[src/rtl/alu_arbiter.sv]
// Two-requester front end for one shared combinational ALU: arbitrates issue,
// registers the ALU operands and routes each result back to its owner.
module alu_arbiter #(
  parameter bit FIXED_PRIO = 1'b0
) (
  input  logic        i_clk,
  input  logic        i_rst_n,
  input  logic        i_req0_valid,
  output logic        o_req0_ready,
  input  logic [2:0]  i_req0_opsel,
  input  logic        i_req0_sub,
  input  logic        i_req0_unsigned,
  input  logic        i_req0_arith,
  input  logic [31:0] i_req0_op1,
  input  logic [31:0] i_req0_op2,
  input  logic        i_req1_valid,
  output logic        o_req1_ready,
  input  logic [2:0]  i_req1_opsel,
  input  logic        i_req1_sub,
  input  logic        i_req1_unsigned,
  input  logic        i_req1_arith,
  input  logic [31:0] i_req1_op1,
  input  logic [31:0] i_req1_op2,
  output logic        o_rsp0_valid,
  input  logic        i_rsp0_ready,
  output logic [31:0] o_rsp0_result,
  output logic        o_rsp0_eq,
  output logic        o_rsp0_slt,
  output logic        o_rsp1_valid,
  input  logic        i_rsp1_ready,
  output logic [31:0] o_rsp1_result,
  output logic        o_rsp1_eq,
  output logic        o_rsp1_slt,
  output logic [2:0]  o_alu_opsel,
  output logic        o_alu_sub,
  output logic        o_alu_unsigned,
  output logic        o_alu_arith,
  output logic [31:0] o_alu_op1,
  output logic [31:0] o_alu_op2,
  input  logic [31:0] i_alu_result,
  input  logic        i_alu_eq,
  input  logic        i_alu_slt
);

  logic [1:0]  req_valid;
  logic [1:0]  rsp_ready;
  logic [1:0]  busy;
  logic [1:0]  rsp_valid;
  logic [1:0]  eligible;
  logic [1:0]  grant;
  logic [31:0] rsp_result [2];
  logic [1:0]  rsp_eq;
  logic [1:0]  rsp_slt;

  logic        run_reg;
  logic        last_grant_reg;
  logic        issue_valid_reg;
  logic        owner_reg;

  assign req_valid = {i_req1_valid, i_req0_valid};
  assign rsp_ready = {i_rsp1_ready, i_rsp0_ready};

  // run_reg blocks grants until the clock has sampled reset released once
  assign eligible = req_valid & ~busy & {2{run_reg}};

  always_comb begin
    grant = eligible;
    if (eligible == 2'b11) begin
      grant = (FIXED_PRIO || last_grant_reg) ? 2'b01 : 2'b10;
    end
  end

  assign o_req0_ready = grant[0];
  assign o_req1_ready = grant[1];

  always_ff @(posedge i_clk or negedge i_rst_n) begin
    if (!i_rst_n) begin
      run_reg         <= 1'b0;
      last_grant_reg  <= 1'b1;
      issue_valid_reg <= 1'b0;
      owner_reg       <= 1'b0;
      o_alu_opsel     <= 3'd0;
      o_alu_sub       <= 1'b0;
      o_alu_unsigned  <= 1'b0;
      o_alu_arith     <= 1'b0;
      o_alu_op1       <= 32'd0;
      o_alu_op2       <= 32'd0;
    end else begin
      run_reg         <= 1'b1;
      issue_valid_reg <= |grant;
      if (|grant) begin
        owner_reg      <= grant[1];
        last_grant_reg <= grant[1];
        o_alu_opsel    <= grant[1] ? i_req1_opsel    : i_req0_opsel;
        o_alu_sub      <= grant[1] ? i_req1_sub      : i_req0_sub;
        o_alu_unsigned <= grant[1] ? i_req1_unsigned : i_req0_unsigned;
        o_alu_arith    <= grant[1] ? i_req1_arith    : i_req0_arith;
        o_alu_op1      <= grant[1] ? i_req1_op1      : i_req0_op1;
        o_alu_op2      <= grant[1] ? i_req1_op2      : i_req0_op2;
      end
    end
  end

  genvar gi;
  generate
    for (gi = 0; gi < 2; gi++) begin : g_rsp
      logic        busy_reg;
      logic        valid_reg;
      logic [31:0] result_reg;
      logic        eq_reg;
      logic        slt_reg;

      // Busy spans accept to response handshake, so a capture never lands on a full slot
      always_ff @(posedge i_clk or negedge i_rst_n) begin
        if (!i_rst_n) begin
          busy_reg   <= 1'b0;
          valid_reg  <= 1'b0;
          result_reg <= 32'd0;
          eq_reg     <= 1'b0;
          slt_reg    <= 1'b0;
        end else begin
          if (grant[gi]) begin
            busy_reg <= 1'b1;
          end else if (valid_reg && rsp_ready[gi]) begin
            busy_reg <= 1'b0;
          end
          if (issue_valid_reg && (owner_reg == 1'(gi))) begin
            valid_reg  <= 1'b1;
            result_reg <= i_alu_result;
            eq_reg     <= i_alu_eq;
            slt_reg    <= i_alu_slt;
          end else if (valid_reg && rsp_ready[gi]) begin
            valid_reg <= 1'b0;
          end
        end
      end

      assign busy[gi]       = busy_reg;
      assign rsp_valid[gi]  = valid_reg;
      assign rsp_result[gi] = result_reg;
      assign rsp_eq[gi]     = eq_reg;
      assign rsp_slt[gi]    = slt_reg;
    end
  endgenerate

  assign o_rsp0_valid  = rsp_valid[0];
  assign o_rsp0_result = rsp_result[0];
  assign o_rsp0_eq     = rsp_eq[0];
  assign o_rsp0_slt    = rsp_slt[0];
  assign o_rsp1_valid  = rsp_valid[1];
  assign o_rsp1_result = rsp_result[1];
  assign o_rsp1_eq     = rsp_eq[1];
  assign o_rsp1_slt    = rsp_slt[1];

endmodule
[config.mk]
export PLATFORM = ihp-sg13g2
export DESIGN_NAME = alu_arbiter
export DESIGN_NICKNAME = d
export VERILOG_FILES = /design/src/rtl/alu_arbiter.sv
export SDC_FILE = /design/constraint.sdc
export NUM_CORES = 1
export LEC_CHECK = 0
export BUFFER_PORTS_ARGS = -buffer_cell sg13g2_buf_2
export CORE_MARGIN = 18
export CORE_UTILIZATION = 30
export DETAILED_ROUTE_END_ITERATION = 16
export PLACE_DENSITY = 0.66
export SLEW_MARGIN = 10
export SYNTH_ARGS = -nofsm -noshare
export SYNTH_HDL_FRONTEND = slang
export SYNTH_SLANG_ARGS = --single-unit
[constraint.sdc]
create_clock -name i_clk -period 1.29 [get_ports i_clk]
set_clock_uncertainty 0.1 [all_clocks]
set_input_delay 0 -clock i_clk [delete_from_list [all_inputs] [get_ports i_clk]]
set_output_delay 0 -clock i_clk [all_outputs]
set_load 0.02 [all_outputs]
Word level (Yosys, flattened, before mapping)
Index checks and enable logic that the tools add are counted.
{"block": "totals", "inputBits": 180, "out_inout_bits": 142, "ff_bits": 146}
{"block": "classes", "n_eq_ne": 1, "n_reduce_logical": 9, "n_bitwise": 4, "muxes": 14}
{"cell": "32-bit two-way mux", "n": 2}
{"cell": "1-bit two-way mux", "n": 9}
{"cell": "2-bit nonzero test", "n": 4}
{"cell": "2-bit bitwise AND", "n": 2}
{"cell": "1-bit logical AND", "n": 4}
{"cell": "2-bit two-way mux", "n": 2}
{"cell": "3-bit two-way mux", "n": 1}
{"cell": "2-bit == test, second input constant", "n": 1}
{"cell": "2-bit inverter", "n": 1}
{"cell": "2-bit OR reduction", "n": 1}
{"cell": "1-bit inverter", "n": 1}

Depth between registers and ports, before layout
Gate-level depths: netlist of run 1.
{"block": "logic_depth", "depth_word": 6, "ltp_mapped": 6}

Worst setup path after synthesis of run 1
No wires, ideal clock.
{"block": "synth_path", "path_kind": "register to register", "start": "register g_rsp[1].busy_reg", "end": "register o_alu_arith", "slack_ps": 332, "setup_time_ps": 128, "n_path_buf": 2, "arrival_time_ps": 730, "path_stages_with_launch": 7, "path_cell_list": "dfrbpq_1 -> nand3b_1 -> a21oi_2 -> buf_16 -> buf_16 -> a22oi_1 -> o21ai_1"}
{"block": "synth_between", "elab_chain_len": 6, "elab_cells_between_ends": 7, "classes_between": "eq/ne: 1; mux: 2; bitwise: 3; reduce/logical: 1"}
{"item": "start, declared", "line": "107", "rtl": "logic busy_reg;"}
{"item": "start signal, assigned", "line": "116", "rtl": "busy_reg <= 1'b0;"}
{"item": "start signal, assigned", "line": "123", "rtl": "busy_reg <= 1'b1;"}
{"item": "start signal, assigned", "line": "125", "rtl": "busy_reg <= 1'b0;"}
{"item": "2-bit inverter *", "line": "64", "rtl": "assign eligible = req_valid & ~busy & {2{run_reg}};"}
{"item": "2-bit bitwise AND * (2 in a row)", "line": "64"}
{"item": "2-bit == test", "line": "68", "rtl": "if (eligible == 2'b11) begin"}
{"item": "2-bit two-way mux *", "line": "68"}
{"item": "1-bit two-way mux or 2-bit OR reduction (tied branches)", "line": "97, 91"}
{"item": "end signal, assigned", "line": "97", "rtl": "o_alu_arith <= grant[1] ? i_req1_arith : i_req0_arith;"}
{"item": "end, declared", "line": "37", "rtl": "output logic o_alu_arith,"}
Every way passes the cells marked *; elsewhere a longest branch is shown, timed or not.
A chain may end at the register's enable or synchronous reset.

Worst setup path after layout of run 1
{"block": "layout_path", "start": "register g_rsp[1].busy_reg", "end": "register o_alu_op2[27]"}
{"block": "layout_between", "elab_chain_len": 6, "elab_cells_between_ends": 7, "classes_between": "eq/ne: 1; mux: 2; bitwise: 3; reduce/logical: 1"}
{"item": "2-bit inverter *", "line": "64"}
{"item": "2-bit bitwise AND * (2 in a row)", "line": "64"}
{"item": "2-bit == test", "line": "68"}
{"item": "2-bit two-way mux *", "line": "68"}
{"item": "32-bit two-way mux or 2-bit OR reduction (tied branches)", "line": "99, 91"}
{"item": "end signal, assigned", "line": "99", "rtl": "o_alu_op2 <= grant[1] ? i_req1_op2 : i_req0_op2;"}
{"item": "end, declared", "line": "39", "rtl": "output logic [31:0] o_alu_op2,"}
Marks and branches as above.

==> summary.md, run 1 <==
| Metric | Value |
|---|---|
| Status | `finished, violations left` |
| Failing checks | `max-fanout violations` |
| Setup CP Type | `reg -> reg` |
| VDD IR max | `0.0169 V` |
| CP Capture Type | `register` |
| Final setup violation count | `0` |
| Total CTS buffers | `49` |
| WP data arrival | `1.40 ns` |
| Die span in y | `229 um` |
| Post-Syn Instances | `492` |
| Hpwl dp | `24.9 mm` |
| Dpl ws | `-0.00304 ns` |
| Period utilisation layout | `0.968` |
| Clock Path Buffers | `3` |
| Final hold vios | `0` |
| Max layer used | `Metal5` |
| Vias in the first global route | `6752` |
| Non-filler cells, final | `1115` |
| WL Metal2 | `19.7 mm` |
| Antenna violations before repair | `0` |
| Post-layout min period | `1.25 ns` |
| Synth Cell Area | `11200 um^2` |
| Share of layout cells above drive strength 1 | `0.368` |
| Max-slew violation count | `0` |
| CP peak stage delay | `0.19 ns` |
| Max-fanout violation count | `1` |
| Leakage | `1310 nW` |
| Hold Path Class | `in -> reg` |
| Synth Warn # | `1` |
| PD cells | `1130 nW/um^2` |
| ANT cells | `0` |
| Ys flop type | `dfrbpq_1` |
| Kind of cell adding the most delay to the critical path | `buffers and inverters` |
| Metal3 wire length | `16.4 mm` |
| Maximum clock rate | `800 MHz` |
| Vias/cell | `5.72` |
| Initial DRC count | `537` |
| Worst skew pair latency | `0.38 ns` |
| Max capacitance violation total | `0` |
| Antenna Violating Nets Remaining | `0` |
| Gr usage total | `0.0974` |
| Worst slew margin | `0.900` |
| Die width | `229 um` |
| Final WL | `39.0 mm` |
| Flop and latch count out of synthesis | `146` |
| Crit path max-delay cell type | `dfrbpq_1` |
| Worst Tran Pin Value | `0.251 ns` |
| DRC viols | `0` |
| Worst EP required | `1.44 ns` |
| Sinks on Clock Net | `146` |
| Clock-pin slew on the worst setup and hold paths | `0.03 ns` |
| Area grow syn2layout | `68.3%` |
| H-tree levels | `5` |
| # IOs | `322` |
| Cell Chain, Critical Path | `nand3b_1 > a21oi_2 > buf_8 > buf_2 > buf_1 > a22oi_1 > o21ai_1` |
| Post-Syn Area per Cell | `22.7 um^2` |
| DP Cell Count | `869` |
| Starting Density | `0.308` |
| Startpoint types | `register` |
| Core region area | `36400 um^2` |
| Syn Nets | `672` |
| Overflow after GRT | `0` |
| DR WL Metal4 | `2.83 mm` |
| RSZ-0062 raised after global routing | `false` |
| Fill count | `1855` |
| Row cnt | `50` |
| DRT Pass-1 Iters | `4` |
| I/O Buffers | `321` |
| CTS tree | `built` |
| Final WS setup | `0.0407 ns` |
| Largest net degree at the start of global routing | `17` |
| Post-synthesis cell type count | `21` |
| Nets | `1283` |
| Clock root cell | `buf_8` |
| WP buf/inv | `3` |
| Placer congestion estimate | `0.626` |
| Seq/Total Area, Yosys | `0.639` |
| Vias | `6379` |
| Commonest non-fill, non-tap cell in the layout | `buf_2` |
| Routed WL per cell | `35.0 um` |
| Core Util, Final | `0.518` |
| First-pass GRT wire length | `55.7 mm` |
| Die area | `52500 um^2` |
| Tapcells | `0` |
| Commonest non-fill, non-tap cells in the layout | `buf_2 (343), dlygate4sd3_1 (180), dfrbpq_1 (146)` |
| CP max FO | `8` |
-- report_power, final --
group	switching, mW	total, mW	internal (mW)
logic	3.22	6.03	2.81
registers	0.797	9.89	9.09
clock network	1.65	5.35	3.71
-- final timing paths --
path / startpoint / cells past startpoint / to / slack, ns
setup / recovery: g_rsp[1].busy_reg / 7 / o_alu_op2[27] / 0.04
hold / removal: i_rsp1_ready / 3 / o_rsp1_valid / 0.07
setup reg to reg: g_rsp[1].busy_reg / 7 / o_alu_op2[27] / 0.04
hold reg to reg: o_alu_op1[28] / 2 / o_alu_op1[28] / 0.20
max in group asynchronous: i_rst_n / 6 / o_rsp0_result[0] / 0.35
min in group asynchronous: i_rst_n / 3 / o_alu_op1[25] / 0.26
-- what timing repair did --
| action | in CTS | in global routing |
|---|---|---|
| cloned | 0 | 0 |
| hold buffers | 180 | 0 |
| setup buffers | 3 | 0 |
| gates resized for setup | 2 | 5 |
| pin swaps | 1 | 0 |
| setup endpoints to repair | 6 | 2 |
| endpoints found under the hold margin | 166 | 0 |
-- cell usage after synthesis (4+ instances only) --
cell type | instances | area share
nor2_1 | 11 | 0.0071
o21ai_1 | 60 | 0.049
inv_1 | 85 | 0.041
dfrbpq_1 | 146 | 0.64
a22oi_1 | 59 | 0.057
mux2_1 | 68 | 0.11
buf_8 | 8 | 0.017
a221oi_1 | 11 | 0.014
nand2b_1 | 4 | 0.0032
buf_2 | 13 | 0.011
buf_16 | 8 | 0.032
-- per-layer routing --
layer | up-vias | GRT usage
Metal3 | 324 | 0.145
Metal4 | 14 | 0.0154
Metal2 | 2987 | 0.240
Metal1 | 3054 | -
Metal5 | - | 0
-- worst min-delay path: cells and delay by family --
family,cells,cell delay (ns)
buffers and inverters,2,0.44
AO/OA/AOI/OAI,1,0.05
-- stage by stage --
| stage | total power [mW] | hold WS (ns) | instance area, um^2 | setup TNS, ns |
|---|---|---|---|---|
| after CTS | 21.2 | 0.00671 | 18800 | 0 |
| after detailed placement | 15.4 | 0.0621 | 14300 | -0.00304 |
| after global placement | 15.3 | 0.0423 | 14200 | 0 |
| after global routing | 22.1 | 0.0393 | 18800 | 0 |
| after floorplan | 12.8 | -0.0262 | 11200 | 0 |
| final | 21.3 | 0.0720 | 18800 | 0 |
-- cells by family (layout without fill, tap and decap cells) --
logic type,after synthesis,count (layout),synth area share
AO/OA/AOI/OAI,136,136,0.126
buffers and inverters,117,740,0.105
flip-flops,146,146,0.639
multiplexers,68,68,0.110
other,1,1,0.000649
AND/OR/NAND/NOR,24,24,0.0182
-- cell type report --
cell class	instances	area, um^2	area share
multi-input combinational	228	2850	0.152
clock buffer	49	1500	0.0799
inverter	85	463	0.0246
clock inverter	14	76.2	0.00405
sequential	146	7150	0.380
tie	1	7.26	0.000385
timing repair buffer	592	6780	0.360
Power figures use the tool's default switching activity.
==> run 2: changes to the inputs <==
BUFFER_PORTS_ARGS = not set   (was -buffer_cell sg13g2_buf_2)
DONT_BUFFER_PORTS = 1   (was not set)
PLACE_DENSITY = 0.55   (was 0.66)
==> run 2 against run 1 <==
Effect of this change: the run ends with negative hold slack, max-fanout violations unresolved; die area is the same; worst setup slack lost 0.025 ns; clock power barely moved; via count shrank 21%; clock-buffer cell count unchanged; design area decreased by 17%; sequential power grew 16%; register-to-register slack got worse by 0.02 ns.
==> summary.md, run 2 (synthesis gave the netlist of run 1 again) <==
| Metric | Value |
|---|---|
| Status | `finished, violations left` |
| Failing checks | `negative hold slack, max-fanout violations` |
| Row cnt | `50` |
| Total CTS buffers | `49` |
| Clock Path Buffers | `3` |
| R2R setup slack | `0.02 ns` |
| Share of layout cells above drive strength 1 | `0.112` |
| Clock root cell | `buf_8` |
| Hpwl dp | `20.6 mm` |
| Nets | `926` |
| Final setup violation count | `0` |
| CP max FO | `8` |
| Vias | `5008` |
| Antenna violations before repair | `0` |
| Final hold vios | `147` |
| Starting Density | `0.308` |
| Kind of cell adding the most delay to the critical path | `buffers and inverters` |
| Startpoint types | `register` |
| RSZ-0062 raised after global routing | `true` |
| Worst Tran Pin Value | `0.256 ns` |
| Initial DRC count | `386` |
| Routed WL per cell | `42.7 um` |
| PD cells | `1250 nW/um^2` |
| Period utilisation layout | `0.988` |
| Final WL | `32.4 mm` |
| WP data arrival | `1.39 ns` |
| Gr usage total | `0.0721` |
| Worst slew margin | `0.898` |
| Hold Path Class | `in -> async` |
| Fill count | `1962` |
| Fin area | `15700 um^2` |
| Tapcells | `0` |
| Cell mode on critical path | `buf_8` |
| Max-fanout violation count | `1` |
| ANT cells | `0` |
| Hold Slack | `-0.357 ns` |
| CTS tree | `built` |
| Post-layout min period | `1.27 ns` |
| VDD IR max | `0.0113 V` |
| Sinks on Clock Net | `146` |
| # IOs | `322` |
| Largest net degree at the start of global routing | `147` |
| Die span in y | `229 um` |
| Die width | `229 um` |
| CP peak stage delay | `0.19 ns` |
| Leakage | `1480 nW` |
| CP Capture Type | `register` |
| Setup CP Type | `reg -> reg` |
| Max-slew violation count | `0` |
| First-pass GRT wire length | `41.5 mm` |
| Overflow after GRT | `0` |
| Storage cell area | `7150 um^2` |
| Die area | `52500 um^2` |
| DRT Pass-1 Iters | `4` |
| Area grow syn2layout | `40.0%` |
| WP buf/inv | `4` |
| Worst EP required | `1.41 ns` |
| Commonest non-fill, non-tap cells in the layout | `dlygate4sd3_1 (181), dfrbpq_1 (145), inv_1 (99)` |
| DRC viols | `0` |
| H-tree levels | `5` |
| Crit path max-delay cell type | `dfrbpq_2` |
| Clock-pin slew on the worst setup and hold paths | `0.03 ns` |
| Maximum clock rate | `785 MHz` |
| Cell Chain, Critical Path | `nand3b_1 > a21oi_2 > buf_8 > buf_8 > buf_8 > buf_4 > a22oi_1 > o21ai_1` |
| Commonest non-fill, non-tap cell in the layout | `dlygate4sd3_1` |
| Core region area | `36400 um^2` |
| Max capacitance violation total | `0` |
| Vias in the first global route | `4847` |
| Instance area after placement | `11100 um^2` |
| I/O Buffers | `0` |
| Worst skew pair latency | `0.37 ns` |
| Placer congestion estimate | `0.660` |
| Antenna Violating Nets Remaining | `0` |
| Vias/cell | `6.61` |
| Area of the multi-input gates | `2860 um^2` |
==> run 2: area by class of cell <==
class / instances / share of cell area
tie: 1 / 0.000463
sequential: 146 / 0.457
multi-input combinational: 228 / 0.182
inverter: 85 / 0.0295
clock inverter: 14 / 0.00487
clock buffer: 49 / 0.0960
timing repair buffer: 235 / 0.230
==> run 2: report_power, final <==
group          switching, mW  internal, mW
Sequential              2.40          9.12
Clock                   1.65          3.71
Combinational           1.10          1.62
Total                   5.15          14.4
==> run 2: path summary, 6_finish.rpt <==
kind | from | endpoint | cells after the start
max | g_rsp[1].busy_reg | o_alu_op1[1] | 8
min | i_rst_n | o_alu_op2[20] | 0
max reg2reg | g_rsp[1].busy_reg | o_alu_op1[1] | 8
min reg2reg | owner_reg | owner_reg | 2
max in group asynchronous | i_rst_n | o_rsp0_result[1] | 0
min in group i_clk | i_req1_op2[30] | o_alu_op2[30] | 2
==> run 2: repair_timing <==
| item | in CTS | in global routing |
|---|---|---|
| hold buffers | 116 | 65 |
| gates cloned | 0 | 0 |
| setup buffers | 0 | 3 |
| gates resized for setup | 1 | 10 |
| setup endpoints to repair | 1 | 31 |
| hold endpoints to repair | 291 | 212 |
==> run 2: per-stage QoR <==
stage / worst slack (ns) / TNS, ns / power [mW] / utilization / instances
floorplan: 0.332 / 0 / 12.8 / - / 492
global placement: 0.0869 / 0 / 13.7 / 0.304 / 510
detailed placement: 0.0273 / 0 / 13.8 / 0.304 / 511
CTS: 0.00125 / 0 / 19.4 / 0.400 / 690
global route: -0.0588 / -0.264 / 20.3 / 0.430 / 758
finish: 0.0160 / 0 / 19.6 / 0.430 / 758
==> run 2: worst register-to-register path: cells and delay by family (launching register included) <==
kind	cells	stage delay [ns]
compound gates	3	0.33
buf+inv	4	0.38
simple gates	1	0.13
flops	1	0.19
==> run 2: routing by layer <==
metal	vias to the layer above	routed length, um	part of all wire	track usage
Metal1	2339	-	-	-
Metal2	2381	14700	0.45	0.161
Metal3	284	15600	0.48	0.129
Metal4	4	2000	0.062	0.00125
Metal5	-	16	0.00049	0
